==> config.mk <==
export PLATFORM = asap7
export DESIGN_NAME = mac_operand_feeder_flat
export DESIGN_NICKNAME = d
export VERILOG_FILES = /design/src/rtl/mac_operand_feeder_if.sv /design/src/rtl/mac_operand_feeder.sv /design/src/flat_wrapper.sv
export SDC_FILE = /design/constraint.sdc
export NUM_CORES = 1
export LEC_CHECK = 0
export ABC_AREA = 1
export ABC_CLOCK_PERIOD_IN_PS = 1355
export BUFFER_PORTS_ARGS = -buffer_cell BUFx2_ASAP7_75t_R
export CORE_AREA = 1.2 1.2 26.3 20.3
export CORNER = BC
export DETAILED_ROUTE_END_ITERATION = 8
export DIE_AREA = 0 0 27.5 21.5
export SLEW_MARGIN = 20
export SYNTH_ARGS = -nofsm -noshare
export SYNTH_HDL_FRONTEND = slang
export SYNTH_SLANG_ARGS = --single-unit
==> constraint.sdc <==
# times in ps, capacitances in fF
create_clock -name clk -period 1355 [get_ports clk]
set_clock_uncertainty 15 [all_clocks]
set_input_delay 203.25 -clock clk [delete_from_list [all_inputs] [get_ports clk]]
set_output_delay 203.25 -clock clk [all_outputs]
set_load 0.5 [all_outputs]
==> src/rtl/mac_operand_feeder_if.sv <==
// Operand stream between the feeder and the MAC: two signed operands with
// valid/first/last framing and a ready back-pressure line.
interface mac_operand_feeder_if #(
    parameter int unsigned INPUT_BW = 8
);
    logic signed [INPUT_BW-1:0] ia_row_mem_data;
    logic signed [INPUT_BW-1:0] weight_row_mem_data;
    logic                       op_valid;
    logic                       op_first;
    logic                       op_last;
    logic                       mac_ready;

    modport master (
        output ia_row_mem_data,
        output weight_row_mem_data,
        output op_valid,
        output op_first,
        output op_last,
        input  mac_ready
    );

    modport slave (
        input  ia_row_mem_data,
        input  weight_row_mem_data,
        input  op_valid,
        input  op_first,
        input  op_last,
        output mac_ready
    );
endinterface

==> src/rtl/mac_operand_feeder.sv <==
// mac_operand_feeder: walks a convolution window (oc, oy, ox, ky, kx) over the
// activation and weight row memories (1-cycle read latency) and streams operand
// pairs to the MAC with valid/ready flow control and a 1-entry skid buffer.
// Optional feature macro: MAC_FEEDER_STALL_CNT_EN adds the stall_cnt output.
module mac_operand_feeder #(
    parameter int unsigned INPUT_BW = 8,
    parameter int unsigned ADDR_W   = 10
) (
    input  logic                       clk,
    input  logic                       reset,
    input  logic                       start,
    output logic                       done,
    input  logic [2:0]                 K,
    input  logic [5:0]                 IMG_H,
    input  logic [5:0]                 IMG_W,
    input  logic [7:0]                 OC,
    input  logic [2:0]                 STRIDE,
    output logic                       ia_rd_en,
    output logic [ADDR_W-1:0]          ia_rd_addr,
    input  logic signed [INPUT_BW-1:0] ia_rd_data,
    output logic                       wt_rd_en,
    output logic [ADDR_W-1:0]          wt_rd_addr,
    input  logic signed [INPUT_BW-1:0] wt_rd_data,
    output logic                       busy,
    output logic                       cfg_err,
    mac_operand_feeder_if.master       mac_if
`ifdef MAC_FEEDER_STALL_CNT_EN
    ,
    output logic [15:0]                stall_cnt
`endif
);

    typedef enum logic [2:0] {IDLE, CHECK, RUN, DRAIN, DONE} state_t;

    state_t state_q;

    // Configuration captured on the accepted start
    logic [2:0] k_q, stride_q;
    logic [5:0] imgh_q, imgw_q, oh_q, ow_q;
    logic [7:0] oc_cfg_q;

    // Loop counters for the next read to issue
    logic [7:0] oc_cnt_q;
    logic [5:0] oy_q, ox_q;
    logic [2:0] ky_q, kx_q;

    logic done_q, cfg_err_q, busy_q;

    // Beat whose read was issued last cycle (its data is on rd_data now)
    logic pend_q, pend_first_q, pend_last_q, pend_final_q;

    // Skid entry holding a beat the MAC refused
    logic                       skid_full_q, skid_first_q, skid_last_q, skid_final_q;
    logic signed [INPUT_BW-1:0] skid_ia_q, skid_wt_q;

    logic        start_acc, cfg_bad, issue, accept, head_valid, head_final;
    logic        kx_last, ky_last, ox_last, oy_last, oc_last;
    logic        beat_first, beat_last, beat_final;
    logic [5:0]  h_span, w_span, div_s, oh_d, ow_d;
    logic [15:0] ia_addr_full, wt_addr_full;

    assign start_acc = (state_q == IDLE) && start;

    assign cfg_bad = (k_q == 3'd0) || (stride_q == 3'd0) || (oc_cfg_q == 8'd0) ||
                     ({3'b000, k_q} > imgh_q) || ({3'b000, k_q} > imgw_q);

    // Output-map size; divisor forced non-zero so a rejected config stays benign
    always_comb begin
        div_s  = {3'b000, (stride_q == 3'd0) ? 3'd1 : stride_q};
        h_span = imgh_q - {3'b000, k_q};
        w_span = imgw_q - {3'b000, k_q};
        oh_d   = h_span / div_s + 6'd1;
        ow_d   = w_span / div_s + 6'd1;
    end

    assign kx_last    = (kx_q == k_q - 3'd1);
    assign ky_last    = (ky_q == k_q - 3'd1);
    assign ox_last    = (ox_q == ow_q - 6'd1);
    assign oy_last    = (oy_q == oh_q - 6'd1);
    assign oc_last    = (oc_cnt_q == oc_cfg_q - 8'd1);
    assign beat_first = (ky_q == 3'd0) && (kx_q == 3'd0);
    assign beat_last  = ky_last && kx_last;
    assign beat_final = beat_last && ox_last && oy_last && oc_last;

    // Read addresses from the current loop indices
    always_comb begin
        ia_addr_full = (16'(oy_q) * 16'(stride_q) + 16'(ky_q)) * 16'(imgw_q) +
                       16'(ox_q) * 16'(stride_q) + 16'(kx_q);
        wt_addr_full = 16'(oc_cnt_q) * 16'(k_q) * 16'(k_q) +
                       16'(ky_q) * 16'(k_q) + 16'(kx_q);
    end

    assign head_valid = skid_full_q || pend_q;
    assign head_final = skid_full_q ? skid_final_q : pend_final_q;
    assign accept     = head_valid && mac_if.mac_ready;

    // A new read is safe only if whatever is in flight now is guaranteed to fit
    // in the skid entry next cycle: nothing held at all, or the MAC is taking
    // the head this cycle. Counting the pending read as occupancy keeps a
    // single skid entry sufficient for any mac_ready pattern.
    assign issue = (state_q == RUN) && ((!skid_full_q && !pend_q) || mac_if.mac_ready);

    // Control FSM with registered done/cfg_err/busy
    always_ff @(posedge clk or posedge reset) begin
        if (reset) begin
            state_q   <= IDLE;
            k_q       <= '0;
            stride_q  <= '0;
            imgh_q    <= '0;
            imgw_q    <= '0;
            oc_cfg_q  <= '0;
            oh_q      <= '0;
            ow_q      <= '0;
            done_q    <= 1'b0;
            cfg_err_q <= 1'b0;
            busy_q    <= 1'b0;
        end else begin
            done_q    <= 1'b0;
            cfg_err_q <= 1'b0;
            case (state_q)
                IDLE: begin
                    if (start) begin
                        k_q      <= K;
                        stride_q <= STRIDE;
                        imgh_q   <= IMG_H;
                        imgw_q   <= IMG_W;
                        oc_cfg_q <= OC;
                        busy_q   <= 1'b1;
                        state_q  <= CHECK;
                    end
                end
                CHECK: begin
                    if (cfg_bad) begin
                        done_q    <= 1'b1;
                        cfg_err_q <= 1'b1;
                        state_q   <= DONE;
                    end else begin
                        oh_q    <= oh_d;
                        ow_q    <= ow_d;
                        state_q <= RUN;
                    end
                end
                RUN: begin
                    if (issue && beat_final) begin
                        state_q <= DRAIN;
                    end
                end
                DRAIN: begin
                    if (accept && head_final) begin
                        done_q  <= 1'b1;
                        state_q <= DONE;
                    end
                end
                DONE: begin
                    busy_q  <= 1'b0;
                    state_q <= IDLE;
                end
                default: state_q <= IDLE;
            endcase
        end
    end

    // Loop counters: kx innermost, then ky, ox, oy, oc
    always_ff @(posedge clk or posedge reset) begin
        if (reset) begin
            oc_cnt_q <= '0;
            oy_q     <= '0;
            ox_q     <= '0;
            ky_q     <= '0;
            kx_q     <= '0;
        end else if (start_acc) begin
            oc_cnt_q <= '0;
            oy_q     <= '0;
            ox_q     <= '0;
            ky_q     <= '0;
            kx_q     <= '0;
        end else if (issue) begin
            if (!kx_last) begin
                kx_q <= kx_q + 3'd1;
            end else begin
                kx_q <= '0;
                if (!ky_last) begin
                    ky_q <= ky_q + 3'd1;
                end else begin
                    ky_q <= '0;
                    if (!ox_last) begin
                        ox_q <= ox_q + 6'd1;
                    end else begin
                        ox_q <= '0;
                        if (!oy_last) begin
                            oy_q <= oy_q + 6'd1;
                        end else begin
                            oy_q <= '0;
                            if (!oc_last) begin
                                oc_cnt_q <= oc_cnt_q + 8'd1;
                            end
                        end
                    end
                end
            end
        end
    end

    // In-flight read tag and skid capture of a refused beat
    always_ff @(posedge clk or posedge reset) begin
        if (reset) begin
            pend_q       <= 1'b0;
            pend_first_q <= 1'b0;
            pend_last_q  <= 1'b0;
            pend_final_q <= 1'b0;
            skid_full_q  <= 1'b0;
            skid_first_q <= 1'b0;
            skid_last_q  <= 1'b0;
            skid_final_q <= 1'b0;
            skid_ia_q    <= '0;
            skid_wt_q    <= '0;
        end else begin
            pend_q <= issue;
            if (issue) begin
                pend_first_q <= beat_first;
                pend_last_q  <= beat_last;
                pend_final_q <= beat_final;
            end
            if (skid_full_q) begin
                if (mac_if.mac_ready) begin
                    skid_full_q <= 1'b0;
                end
            end else if (pend_q && !mac_if.mac_ready) begin
                skid_full_q  <= 1'b1;
                skid_ia_q    <= ia_rd_data;
                skid_wt_q    <= wt_rd_data;
                skid_first_q <= pend_first_q;
                skid_last_q  <= pend_last_q;
                skid_final_q <= pend_final_q;
            end
        end
    end

    assign done       = done_q;
    assign cfg_err    = cfg_err_q;
    assign busy       = busy_q;
    assign ia_rd_en   = issue;
    assign wt_rd_en   = issue;
    assign ia_rd_addr = ADDR_W'(ia_addr_full);
    assign wt_rd_addr = ADDR_W'(wt_addr_full);

    assign mac_if.op_valid            = head_valid;
    assign mac_if.op_first            = skid_full_q ? skid_first_q : (pend_q && pend_first_q);
    assign mac_if.op_last             = skid_full_q ? skid_last_q  : (pend_q && pend_last_q);
    assign mac_if.ia_row_mem_data     = skid_full_q ? skid_ia_q : (pend_q ? ia_rd_data : '0);
    assign mac_if.weight_row_mem_data = skid_full_q ? skid_wt_q : (pend_q ? wt_rd_data : '0);

`ifdef MAC_FEEDER_STALL_CNT_EN
    logic [15:0] stall_cnt_q;

    // Saturating count of cycles the MAC holds off a valid beat
    always_ff @(posedge clk or posedge reset) begin
        if (reset) begin
            stall_cnt_q <= '0;
        end else if (start_acc) begin
            stall_cnt_q <= '0;
        end else if (head_valid && !mac_if.mac_ready && (stall_cnt_q != 16'hFFFF)) begin
            stall_cnt_q <= stall_cnt_q + 16'd1;
        end
    end

    assign stall_cnt = stall_cnt_q;
`endif

endmodule

==> src/flat_wrapper.sv <==
// flat-port wrapper written by rule: the top's interface ports become plain ports
module mac_operand_feeder_flat 
#(
    parameter int unsigned INPUT_BW = 8,
    parameter int unsigned ADDR_W   = 10
)
  (clk, reset, start, done, K, IMG_H, IMG_W, OC, STRIDE, ia_rd_en, ia_rd_addr, ia_rd_data, wt_rd_en, wt_rd_addr, wt_rd_data, busy, cfg_err, mac_if_ia_row_mem_data, mac_if_weight_row_mem_data, mac_if_op_valid, mac_if_op_first, mac_if_op_last, mac_if_mac_ready);
  mac_operand_feeder_if #(.INPUT_BW(INPUT_BW)) mac_if_i ();
  input  logic clk;
  input  logic reset;
  input  logic start;
  output logic done;
  input  logic [2:0] K;
  input  logic [5:0] IMG_H;
  input  logic [5:0] IMG_W;
  input  logic [7:0] OC;
  input  logic [2:0] STRIDE;
  output logic ia_rd_en;
  output logic [ADDR_W-1:0] ia_rd_addr;
  input  logic signed [INPUT_BW-1:0] ia_rd_data;
  output logic wt_rd_en;
  output logic [ADDR_W-1:0] wt_rd_addr;
  input  logic signed [INPUT_BW-1:0] wt_rd_data;
  output logic busy;
  output logic cfg_err;
  output wire logic [$bits(mac_if_i.ia_row_mem_data)-1:0] mac_if_ia_row_mem_data;
  output wire logic [$bits(mac_if_i.weight_row_mem_data)-1:0] mac_if_weight_row_mem_data;
  output wire logic [$bits(mac_if_i.op_valid)-1:0] mac_if_op_valid;
  output wire logic [$bits(mac_if_i.op_first)-1:0] mac_if_op_first;
  output wire logic [$bits(mac_if_i.op_last)-1:0] mac_if_op_last;
  input wire logic [$bits(mac_if_i.mac_ready)-1:0] mac_if_mac_ready;
  assign mac_if_ia_row_mem_data = mac_if_i.ia_row_mem_data;
  assign mac_if_weight_row_mem_data = mac_if_i.weight_row_mem_data;
  assign mac_if_op_valid = mac_if_i.op_valid;
  assign mac_if_op_first = mac_if_i.op_first;
  assign mac_if_op_last = mac_if_i.op_last;
  assign mac_if_i.mac_ready = mac_if_mac_ready;
  mac_operand_feeder #(.INPUT_BW(INPUT_BW), .ADDR_W(ADDR_W)) u_core (.clk(clk), .reset(reset), .start(start), .done(done), .K(K), .IMG_H(IMG_H), .IMG_W(IMG_W), .OC(OC), .STRIDE(STRIDE), .ia_rd_en(ia_rd_en), .ia_rd_addr(ia_rd_addr), .ia_rd_data(ia_rd_data), .wt_rd_en(wt_rd_en), .wt_rd_addr(wt_rd_addr), .wt_rd_data(wt_rd_data), .busy(busy), .cfg_err(cfg_err), .mac_if(mac_if_i));
endmodule
[Word-level counts from Yosys, hierarchy flattened]
Cells that the tools add are included.
Operators by class
  add/sub/neg operators: 18
  multipliers: 6
  div/mod/pow operators: 2
  magnitude comparators: 2
  eq/ne operators: 13
  muxes and demuxes: 47
  bitwise logic cells: 2
  reductions and logical operators: 44
Operators with widths (number)
  8-bit 2-to-1 mux: 11
  6-bit 2-to-1 mux: 11
  3-bit 2-to-1 mux: 12
  6-bit by 1-bit adder with 6-bit output, second input constant: 4
  10-bit by 3-bit adder with 10-bit output: 2
  6-bit by 3-bit multiplier with 9-bit output: 2
  16-bit by 6-bit multiplier with 10-bit output: 1
  3-bit zero test: 5
  1-bit logical AND: 14
  6-bit by 3-bit divider with 6-bit output: 2
  6-bit == test: 2
  3-bit by 6-bit greater-than comparator with 1-bit output: 2
  3-bit one-hot mux with 4 select lines: 1
  2-bit nonzero test: 6
  6-bit by 1-bit subtractor with 6-bit output, second input constant: 2
  6-bit by 3-bit subtractor with 6-bit output: 2
  11-bit by 3-bit multiplier with 10-bit output: 1
  8-bit by 3-bit multiplier with 11-bit output: 1
  10-bit by 6-bit adder with 10-bit output: 1
  10-bit by 9-bit adder with 10-bit output: 1
  9-bit by 3-bit adder with 10-bit output: 1
  1-bit 2-to-1 mux: 10
  2-bit AND reduction: 5
  8-bit by 1-bit adder with 8-bit output, second input constant: 1
  19 further kinds: 34
Storage, ports and cells
  bits in registers: 94
  bits of input ports: 46
  output and inout bits: 44
  word-level logic and storage cells: 160

[Depth between registers and ports, before layout]
Gate-level depths: netlist of the first run.
  depth in word-level cells: 9
  gate-level depth with buffers: 33
  mapped depth without buffers: 31

[Worst setup path before layout of the first run]
No wires, ideal clock.
  path kind: register to output
  start point: register u_core.stride_q[2]
  end point: output ia_rd_addr[9]
  data arrival time: 851.9 ps
  required time: 1136.8 ps
  path slack: 284.8 ps
  stages on the path, launching flop included: 34
  path buffers: 3
  cell sequence: DFFASRHQNx1 BUFx10 BUFx3 BUFx2 NOR2x1 FAx1 FAx1 FAx1 INVx1 FAx1 INVx1 FAx1 INVx1 FAx1 INVx1 FAx1 NOR2x1 FAx1 INVx1 FAx1 INVx1 FAx1 INVx1 FAx1 INVx1 FAx1 FAx1 FAx1 XOR2x2 XOR2x2 XOR2x2 XOR2x2 XOR2x2 XOR2x2
Between the ends
  cells in the longest elaborated chain, start to end: 5
  elaborated cells on any way between the ends: 6
  classes of those cells: add/sub (3); mul (3)
Ends and longest elaborated chain
  start: declaration: line mac_operand_feeder.sv:38  | logic [2:0] k_q, stride_q;
  start signal: assignment: line mac_operand_feeder.sv:108  | stride_q <= '0;
  start signal: assignment: line mac_operand_feeder.sv:124  | stride_q <= STRIDE;
  6-bit by 3-bit multiplier with 9-bit output: line mac_operand_feeder.sv:87  | ia_addr_full = (16'(oy_q) * 16'(stride_q) + 16'(ky_q)) * 16'(imgw_q) +
  9-bit by 3-bit adder with 10-bit output: line mac_operand_feeder.sv:87
  16-bit by 6-bit multiplier with 10-bit output: line mac_operand_feeder.sv:87
  10-bit by 9-bit adder with 10-bit output *: line mac_operand_feeder.sv:87
  10-bit by 3-bit adder with 10-bit output *: line mac_operand_feeder.sv:88  | 16'(ox_q) * 16'(stride_q) + 16'(kx_q);
  end: declaration: line flat_wrapper.sv:19  | output logic [ADDR_W-1:0] ia_rd_addr;
Every way passes the cells marked *; elsewhere a longest branch is shown, timed or not.

[Worst setup path after layout of the first run]
  start point: register u_core.stride_q[1]
  end point: output ia_rd_addr[9]
The elaborated chain is that of the path after synthesis.

==> results of run 1 <==
sequential cells by signal, indices dropped and copies added (netlist names), 6 cells and up:
name              cells
u_core.imgw_q         6
u_core.oy_q           6
u_core.ow_q           6
u_core.skid_ia_q      8
u_core.oc_cnt_q       8
u_core.skid_wt_q      8
u_core.imgh_q         6
u_core.oh_q           6
u_core.oc_cfg_q       8
u_core.ox_q           6
Yosys cell counts (6+ instances only):
cell type,instances
OA211x2,7
AO22x1,21
NOR2x1,178
DFFASRHQNx1,94
AOI21x1,45
NAND3x1,9
AO21x1,83
MAJx2,7
AND2x2,48
NAND2x2,6
BUFx2,49
INVx1,226
FAx1,86
OA21x2,22
XOR2x2,110
AO32x1,11
AND3x1,79
OR2x2,6
XNOR2x2,17
OAI21x1,34
NAND2x1,84
cells by family after synthesis:
| group | Yosys count | synth area share |
|---|---|---|
| AOI/OAI and AO/OA | 231 | 0.161 |
| xor gates and xnor gates | 128 | 0.133 |
| adders and majority gates | 93 | 0.120 |
| buffers and inverters | 290 | 0.0976 |
| DFF | 94 | 0.232 |
| other | 1 | 0.000284 |
| and+or+nand+nor | 429 | 0.256 |
final cells by class:
cell class,count,area (sq um)
Fill cell,2305,306
Multi-Input combinational cell,881,103
Sequential cell,94,35.6
Inverter,234,10.5
Timing Repair Buffer,91,6.66
Tie cell,94,4.11
Tap cell,140,4.08
Clock inverter,7,1.63
Clock buffer,9,1.57
critical path: cells and delay by family, from the launching register on:
| kind | cells | cell delay [ps] |
|---|---|---|
| XOR/XNOR | 7 | 184 |
| flip-flops | 1 | 109 |
| buffers and inverters | 7 | 90 |
| AND/OR/NAND/NOR | 2 | 57 |
| adder cells (fa/ha/maj) | 13 | 470 |
per-layer routing:
metal / vias up / share of wire / global-route usage
M1: 3934 / - / -
M2: 6027 / 0.43 / 0.167
M3: 498 / 0.46 / 0.125
M4: 92 / 0.071 / 0.0142
M5: 0 / 0.034 / 0.0169
M6: 0 / 0 / 0
M7: - / 0 / 0
path summary, 6_finish.rpt:
path / slack, ps / end / cells past startpoint / startpoint
setup / recovery: 173 / ia_rd_addr[9] / 29 / u_core.stride_q[1]$_DFFE_PP0P_
hold / removal: 25 / u_core.oh_q[5]$_DFFE_PP0P_ / 1 / u_core.oh_q[5]$_DFFE_PP0P_
setup reg to reg: 533 / u_core.ow_q[4]$_DFFE_PP0P_ / 30 / u_core.k_q[0]$_DFFE_PP0P_
hold reg to reg: 25 / u_core.oh_q[5]$_DFFE_PP0P_ / 1 / u_core.oh_q[5]$_DFFE_PP0P_
max in group asynchronous: 1041 / u_core.kx_q[2]$_DFFE_PP0P_ / 3 / reset
min in group asynchronous: 169 / u_core.skid_ia_q[6]$_DFFE_PP0P_ / 2 / reset
through the flow:
step,worst slack (ps),cells,util,hold slack (ps)
3_3_place_gp,225,1534,0.347,24.3
4_1_cts,167,1550,0.354,24.7
6_report,173,1550,0.354,24.8
2_1_floorplan,285,1359,-,23.1
3_5_place_dp,219,1534,0.347,24.5
5_1_grt,130,1550,0.354,25.3
cells in the final DEF, fill, tap and decap left out, types with 7 or more instances in the layout:
master	instances
MAJx2	7
AO21x1	83
OA21x2	22
BUFx2	89
NAND2x1	84
NAND3x1	9
INVx1	225
BUFx8	9
DFFASRHQNx1	94
OA211x2	7
XOR2x2	110
AO32x1	11
OAI21x1	34
AND3x1	79
AND2x2	48
TIEHIx1	94
AO22x1	21
NOR2x1	178
XNOR2x2	17
FAx1	86
AOI21x1	45
==> impl_metrics.json, run 1 <==
{
  "wl_m2_um": 1360,
  "ant_nets": 0,
  "slowest_delay_ps": 109,
  "overflow": 0,
  "hold_violations": 0,
  "die_area_sq_um": 591,
  "netlist_area_sq_um": 154,
  "min_path_type": "reg2reg",
  "clkSlewWorstSetupHoldPaths_ps": 17,
  "grt_pass1_wl_um": 5080,
  "avgSynthCellArea_sq_um": 0.122,
  "postCtsHoldBufs": 0,
  "cp-start-kind": "register",
  "finalSetupTns_ps": 0,
  "placeableCoreArea_sq_um": 474,
  "dp_hpwl_um": 2540,
  "io_pins": 90,
  "clk_path_buf_depth": 2,
  "remaining_drc_errors": 0,
  "max-slew-margin-rel": 0.371,
  "cts_made_buffers": 9,
  "cts_resized": 0,
  "htree_levels": 3,
  "gp_congestion": 0.588,
  "final_nets": 1537,
  "routed_via_density": 6.81,
  "critPathMaxFanout": 19,
  "status": "complete, no violations",
  "fin_crit_sh": 0.872,
  "ys_seq_area_frac": 0.232,
  "cts_setup_buffers": 0,
  "via_count": 10600,
  "crit_top_cell": "FAx1",
  "yosysUniqueCellTypes": 43,
  "die_w_um": 27.5,
  "synth-seq-cells": 94,
  "cts_tree": "done",
  "period_needed_ps": 1182,
  "netlist_top_cells_area": "DFFASRHQNx1 23%, XOR2x2 11%, FAx1 11%",
  "rows": 70,
  "yosysTopAreaCellShare": 0.232,
  "synth_warnings": 1,
  "fin_area_sq_um": 167,
  "slew_viol_final": 0,
  "first_global_vias": 9959,
  "grtUsageTotal": 0.0661,
  "rsz0062_at_grt": "no",
  "drt-pass1-iter-count": 4,
  "start_util": 0.325,
  "clock-sinks": 94,
  "io_buffers": 89,
  "die_h_um": 21.5,
  "clk_latency_ps": 46,
  "max_cap_violations": 0,
  "max_freq_mhz": 846,
  "n_antenna_cell": 0,
  "finalSetupViolations": 0,
  "cp.arrival_ps": 964,
  "wl_m4_um": 224,
  "wire_per_inst_um": 2.03,
  "drive_above_1_share": 0.245,
  "path_class": "reg2out",
  "finalWirelength_um": 3150,
  "dr_wl_m3_um": 1460,
  "dpl_cell_area_sq_um": 164,
  "synthToLayoutAreaGrowth_pct": 8.77,
  "drt-initial-drc-count": 263,
  "worst_pin_slew_ps": 201,
  "synth_area_leader_cell": "DFFASRHQNx1",
  "crit_slowest_cell": "DFFASRHQNx1",
  "syn_inst": 1266,
  "required_ps": 1137,
  "cts_root_buffer": "BUFx8",
  "cp-end-kind": "output port",
  "async_flop_share": 1.00,
  "synth_flop_cell": "DFFASRHQNx1",
  "grt_max_degree": 51
}
Power of run 1 is left out: the tool's default activity adds up to more than one toggle a clock period on the data nets, which glitch-free logic cannot reach.
==> run 2: changes to the inputs <==
PLACE_DENSITY = 0.5   (was not set)
==> run 2 against run 1 <==
Against the previous run: critical endpoint unchanged; core utilization increased by 0.071 points; critical path depth unchanged; register-to-register slack got worse by 7 ps; highest routed layer unchanged; critical path type unchanged; sequential share of layout area about the same; global-route usage increased by 0.40 points; setup slack got worse by 3.5 ps.
==> impl_metrics.json, run 2 (synthesis gave the netlist of run 1 again) <==
{
  "io_pins": 90,
  "period_needed_ps": 1186,
  "max-slew-margin-rel": 0.372,
  "cts_root_buffer": "BUFx8",
  "htree_levels": 3,
  "crit_top_cell": "FAx1",
  "status": "complete, no violations",
  "finalSetupTns_ps": 0,
  "synthToLayoutAreaGrowth_pct": 8.99,
  "remaining_drc_errors": 0,
  "overflow": 0,
  "reg2reg_slack_ps": 526,
  "wire_per_inst_um": 2.17,
  "cts_made_buffers": 9,
  "drt-pass1-iter-count": 4,
  "rsz0062_at_grt": "no",
  "cp-start-kind": "register",
  "clock-sinks": 94,
  "slew_viol_final": 0,
  "crit_slowest_cell": "DFFASRHQNx1",
  "crit_buf_inv": 7,
  "grt_pass1_wl_um": 5290,
  "grt_max_degree": 49,
  "worst_pin_slew_ps": 201,
  "final_common_cell": "INVx1",
  "finalSetupViolations": 0,
  "cp.arrival_ps": 967,
  "die_w_um": 27.5,
  "slowest_delay_ps": 106,
  "fin_crit_sh": 0.875,
  "mostFrequentLayoutCells": "225 x INVx1, 178 x NOR2x1, 110 x XOR2x2",
  "clk_path_buf_depth": 2,
  "routed_via_density": 6.84,
  "cts_setup_buffers": 0,
  "min_path_type": "reg2reg",
  "path_delay_family": "adder cells",
  "max_cap_violations": 0,
  "max_freq_mhz": 843,
  "critPathMaxFanout": 19,
  "drt-initial-drc-count": 318,
  "start_util": 0.325,
  "hold_violations": 0,
  "dp_hpwl_um": 2700,
  "clk_latency_ps": 46,
  "drive_above_1_share": 0.247,
  "placeableCoreArea_sq_um": 474,
  "rows": 70,
  "final_nets": 1540,
  "cts_tree": "done",
  "postCtsHoldBufs": 0,
  "grtUsageTotal": 0.0701,
  "path_class": "reg2out",
  "cts_resized": 0,
  "n_antenna_cell": 0,
  "die_h_um": 21.5,
  "first_global_vias": 9906,
  "required_ps": 1137,
  "via_count": 10600,
  "die_area_sq_um": 591,
  "fill_cells": 2357,
  "gp_congestion": 0.568,
  "clkSlewWorstSetupHoldPaths_ps": 17,
  "finalWirelength_um": 3370,
  "ant_nets": 0,
  "io_buffers": 89,
  "cp-end-kind": "output port"
}
-- run 2: cell count changes in the layout (fill, tap and decap cells not counted), sizes merged --
cell / before / now
INV: 237 / 236
BUF: 100 / 104
-- run 2: worst register-to-register path, delay by kind of cell (launching register included) --
kind / cells / stage delay (ps)
compound gates: 4 / 77
buf+inv: 6 / 135
simple gates: 9 / 182
xor+xnor: 4 / 110
fa+ha+maj: 7 / 176
flops: 1 / 121
-- run 2: layout make-up --
cell class | instances | area [sq um] | share of cell area
tie cells | 94 | 4.11 | 0.0245
repair buffers | 94 | 6.93 | 0.0413
well taps | 140 | 4.08 | 0.0243
multi-input cells | 881 | 103 | 0.615
clock buffers | 10 | 1.75 | 0.0104
inverters | 234 | 10.5 | 0.0626
flip-flops and latches | 94 | 35.6 | 0.212
clock inverters | 6 | 1.53 | 0.00913
-- run 2: layer usage --
layer  routed length [um]  up-vias  global-route usage  share of wire
M2                   1550     6196               0.180           0.46
M3                   1580      391               0.133           0.47
M4                    162       90              0.0158          0.048
M1                      -     3942                   -              -
M5                     80        0              0.0131          0.024
M7                      0        -                   0              0
M6                      0        0                   0              0
-- run 2: path summary, 6_finish.rpt --
| kind | depth (start not counted) | endpoint | startpoint |
|---|---|---|---|
| worst max register to register | 30 | u_core.ow_q[4]$_DFFE_PP0P_ | u_core.k_q[0]$_DFFE_PP0P_ |
| worst max-delay path | 29 | ia_rd_addr[9] | u_core.stride_q[1]$_DFFE_PP0P_ |
| worst min register to register | 1 | u_core.oh_q[5]$_DFFE_PP0P_ | u_core.oh_q[5]$_DFFE_PP0P_ |
| worst min-delay path | 1 | u_core.oh_q[5]$_DFFE_PP0P_ | u_core.oh_q[5]$_DFFE_PP0P_ |
| min in group asynchronous | 2 | u_core.skid_ia_q[3]$_DFFE_PP0P_ | reset |
| max in group asynchronous | 3 | u_core.kx_q[0]$_DFFE_PP0P_ | reset |
-- run 2: per-stage QoR --
step	instance area [sq um]	worst slack [ps]	utilization	hold WS (ps)	cells
2_1_floorplan	158	285	-	23.1	1359
3_3_place_gp	164	222	0.347	26.2	1537
3_5_place_dp	164	214	0.347	26.6	1537
4_1_cts	168	160	0.354	26.8	1553
5_1_grt	168	120	0.354	27.7	1553
6_report	168	169	0.354	27.0	1553
Power of run 2 is left out for the same reason.
==> run 3: changes to the inputs <==
ABC_CLOCK_PERIOD_IN_PS = 1365   (was 1355)
clock period = 1365 ps   (was 1355 ps; I/O delays follow)
==> run 3 against run 2 <==
Against the previous run: non-clock buffer count down 1; sequential share of layout area up 0.10 points; first-iteration DRC count down 11%; final area down 0.48%; hold slack worse by 0.82 ps; global-route usage about the same; critical path depth unchanged; critical endpoint unchanged.
==> impl_metrics.json, run 3 (synthesis gave the netlist of run 1 again) <==
{
  "die_w_um": 27.5,
  "slew_viol_final": 0,
  "fin_area_sq_um": 167,
  "crit_top_cell": "FAx1",
  "grtUsageTotal": 0.0703,
  "routed_via_density": 6.87,
  "cts_root_buffer": "BUFx8",
  "cts_setup_buffers": 0,
  "grt_max_degree": 49,
  "required_ps": 1145,
  "worst_hold_slack_ps": 26.1,
  "drt-pass1-iter-count": 4,
  "status": "complete, no violations",
  "n_antenna_cell": 0,
  "crit_slowest_cell": "DFFASRHQNx1",
  "finalWirelength_um": 3340,
  "clk_latency_ps": 46,
  "clk_path_buf_depth": 2,
  "cp-start-kind": "register",
  "min_path_type": "reg2reg",
  "postCtsHoldBufs": 0,
  "drive_above_1_share": 0.246,
  "max-slew-margin-rel": 0.377,
  "cts_resized": 0,
  "wire_per_inst_um": 2.15,
  "worst_pin_slew_ps": 199,
  "placeableCoreArea_sq_um": 474,
  "period_needed_ps": 1185,
  "fin_crit_sh": 0.868,
  "dpl_cell_area_sq_um": 164,
  "die_h_um": 21.5,
  "io_buffers": 89,
  "cts_made_buffers": 9,
  "setup_ws_ps": 180,
  "gp_congestion": 0.571,
  "rows": 70,
  "grt_pass1_wl_um": 5330,
  "start_util": 0.325,
  "critPathMaxFanout": 19,
  "cp.arrival_ps": 965,
  "hold_violations": 0,
  "dp_hpwl_um": 2680,
  "mostFrequentLayoutCells": "225 x INVx1, 178 x NOR2x1, 110 x XOR2x2",
  "place_ws_ps": 224,
  "remaining_drc_errors": 0,
  "clock-sinks": 94,
  "finalSetupTns_ps": 0,
  "max_cap_violations": 0,
  "synthToLayoutAreaGrowth_pct": 8.47,
  "slowest_delay_ps": 107,
  "first_global_vias": 10100,
  "die_area_sq_um": 591,
  "final_nets": 1539,
  "ant_nets": 0,
  "via_count": 10700,
  "cts_tree": "done",
  "htree_levels": 3,
  "max_freq_mhz": 844,
  "clkSlewWorstSetupHoldPaths_ps": 15,
  "io_pins": 90,
  "finalSetupViolations": 0,
  "final_common_cell": "INVx1",
  "cp-end-kind": "output port",
  "path_class": "reg2out",
  "rsz0062_at_grt": "no",
  "overflow": 0,
  "drt-initial-drc-count": 282
}
-- run 3: cell count changes in the layout (fill, tap and decap cells not counted) --
cell          previous run  this run
CKINVDCx8                1         0
CKINVDCx5p33             1         0
INVx3                    1         2
CKINVDCx6p67             2         1
INVx5                    1         3
BUFx3                    5         4
-- run 3: cell type report --
cell class              instances  area [sq um]
inverters                     234          10.5
tie cells                      94          4.11
clock buffers                  10          1.75
flip-flops and latches         94          35.6
multi-input cells             881           103
well taps                     140          4.08
fillers                      2388           307
clock inverters                 6         0.816
repair buffers                 93          6.84
-- run 3: stage by stage --
| stage | instances | utilization |
|---|---|---|
| 3_5_place_dp | 1536 | 0.347 |
| 6_report | 1552 | 0.353 |
| 3_3_place_gp | 1536 | 0.347 |
| 2_1_floorplan | 1359 | - |
| 4_1_cts | 1552 | 0.353 |
| 5_1_grt | 1552 | 0.353 |
-- run 3: final timing paths --
kind / cells past startpoint / start / to / slack (ps)
min: 1 / u_core.oh_q[5]$_DFFE_PP0P_ / u_core.oh_q[5]$_DFFE_PP0P_ / 26
max: 29 / u_core.stride_q[1]$_DFFE_PP0P_ / ia_rd_addr[9] / 180
max reg2reg: 30 / u_core.k_q[0]$_DFFE_PP0P_ / u_core.ow_q[4]$_DFFE_PP0P_ / 541
min in group asynchronous: 2 / reset / u_core.skid_ia_q[3]$_DFFE_PP0P_ / 172
max in group asynchronous: 3 / reset / u_core.kx_q[0]$_DFFE_PP0P_ / 1043
min reg2reg: 1 / u_core.oh_q[5]$_DFFE_PP0P_ / u_core.oh_q[5]$_DFFE_PP0P_ / 26
-- run 3: critical path, delay by kind of cell (launching register included) --
family        cells  cell delay (ps)
fa+ha+maj        13              470
flops             1              107
simple gates      2               58
xor+xnor          7              185
buf+inv           7               90
-- run 3: per-layer routing --
layer  vias up  GRT usage  wire length, um
M1        3939          -                -
M2        6193      0.180             1520
M3         438      0.134             1560
M4          93     0.0147              178
M5           0     0.0139               84
M6           0          0                0
M7           -          0                0
Power of run 3 is left out for the same reason.
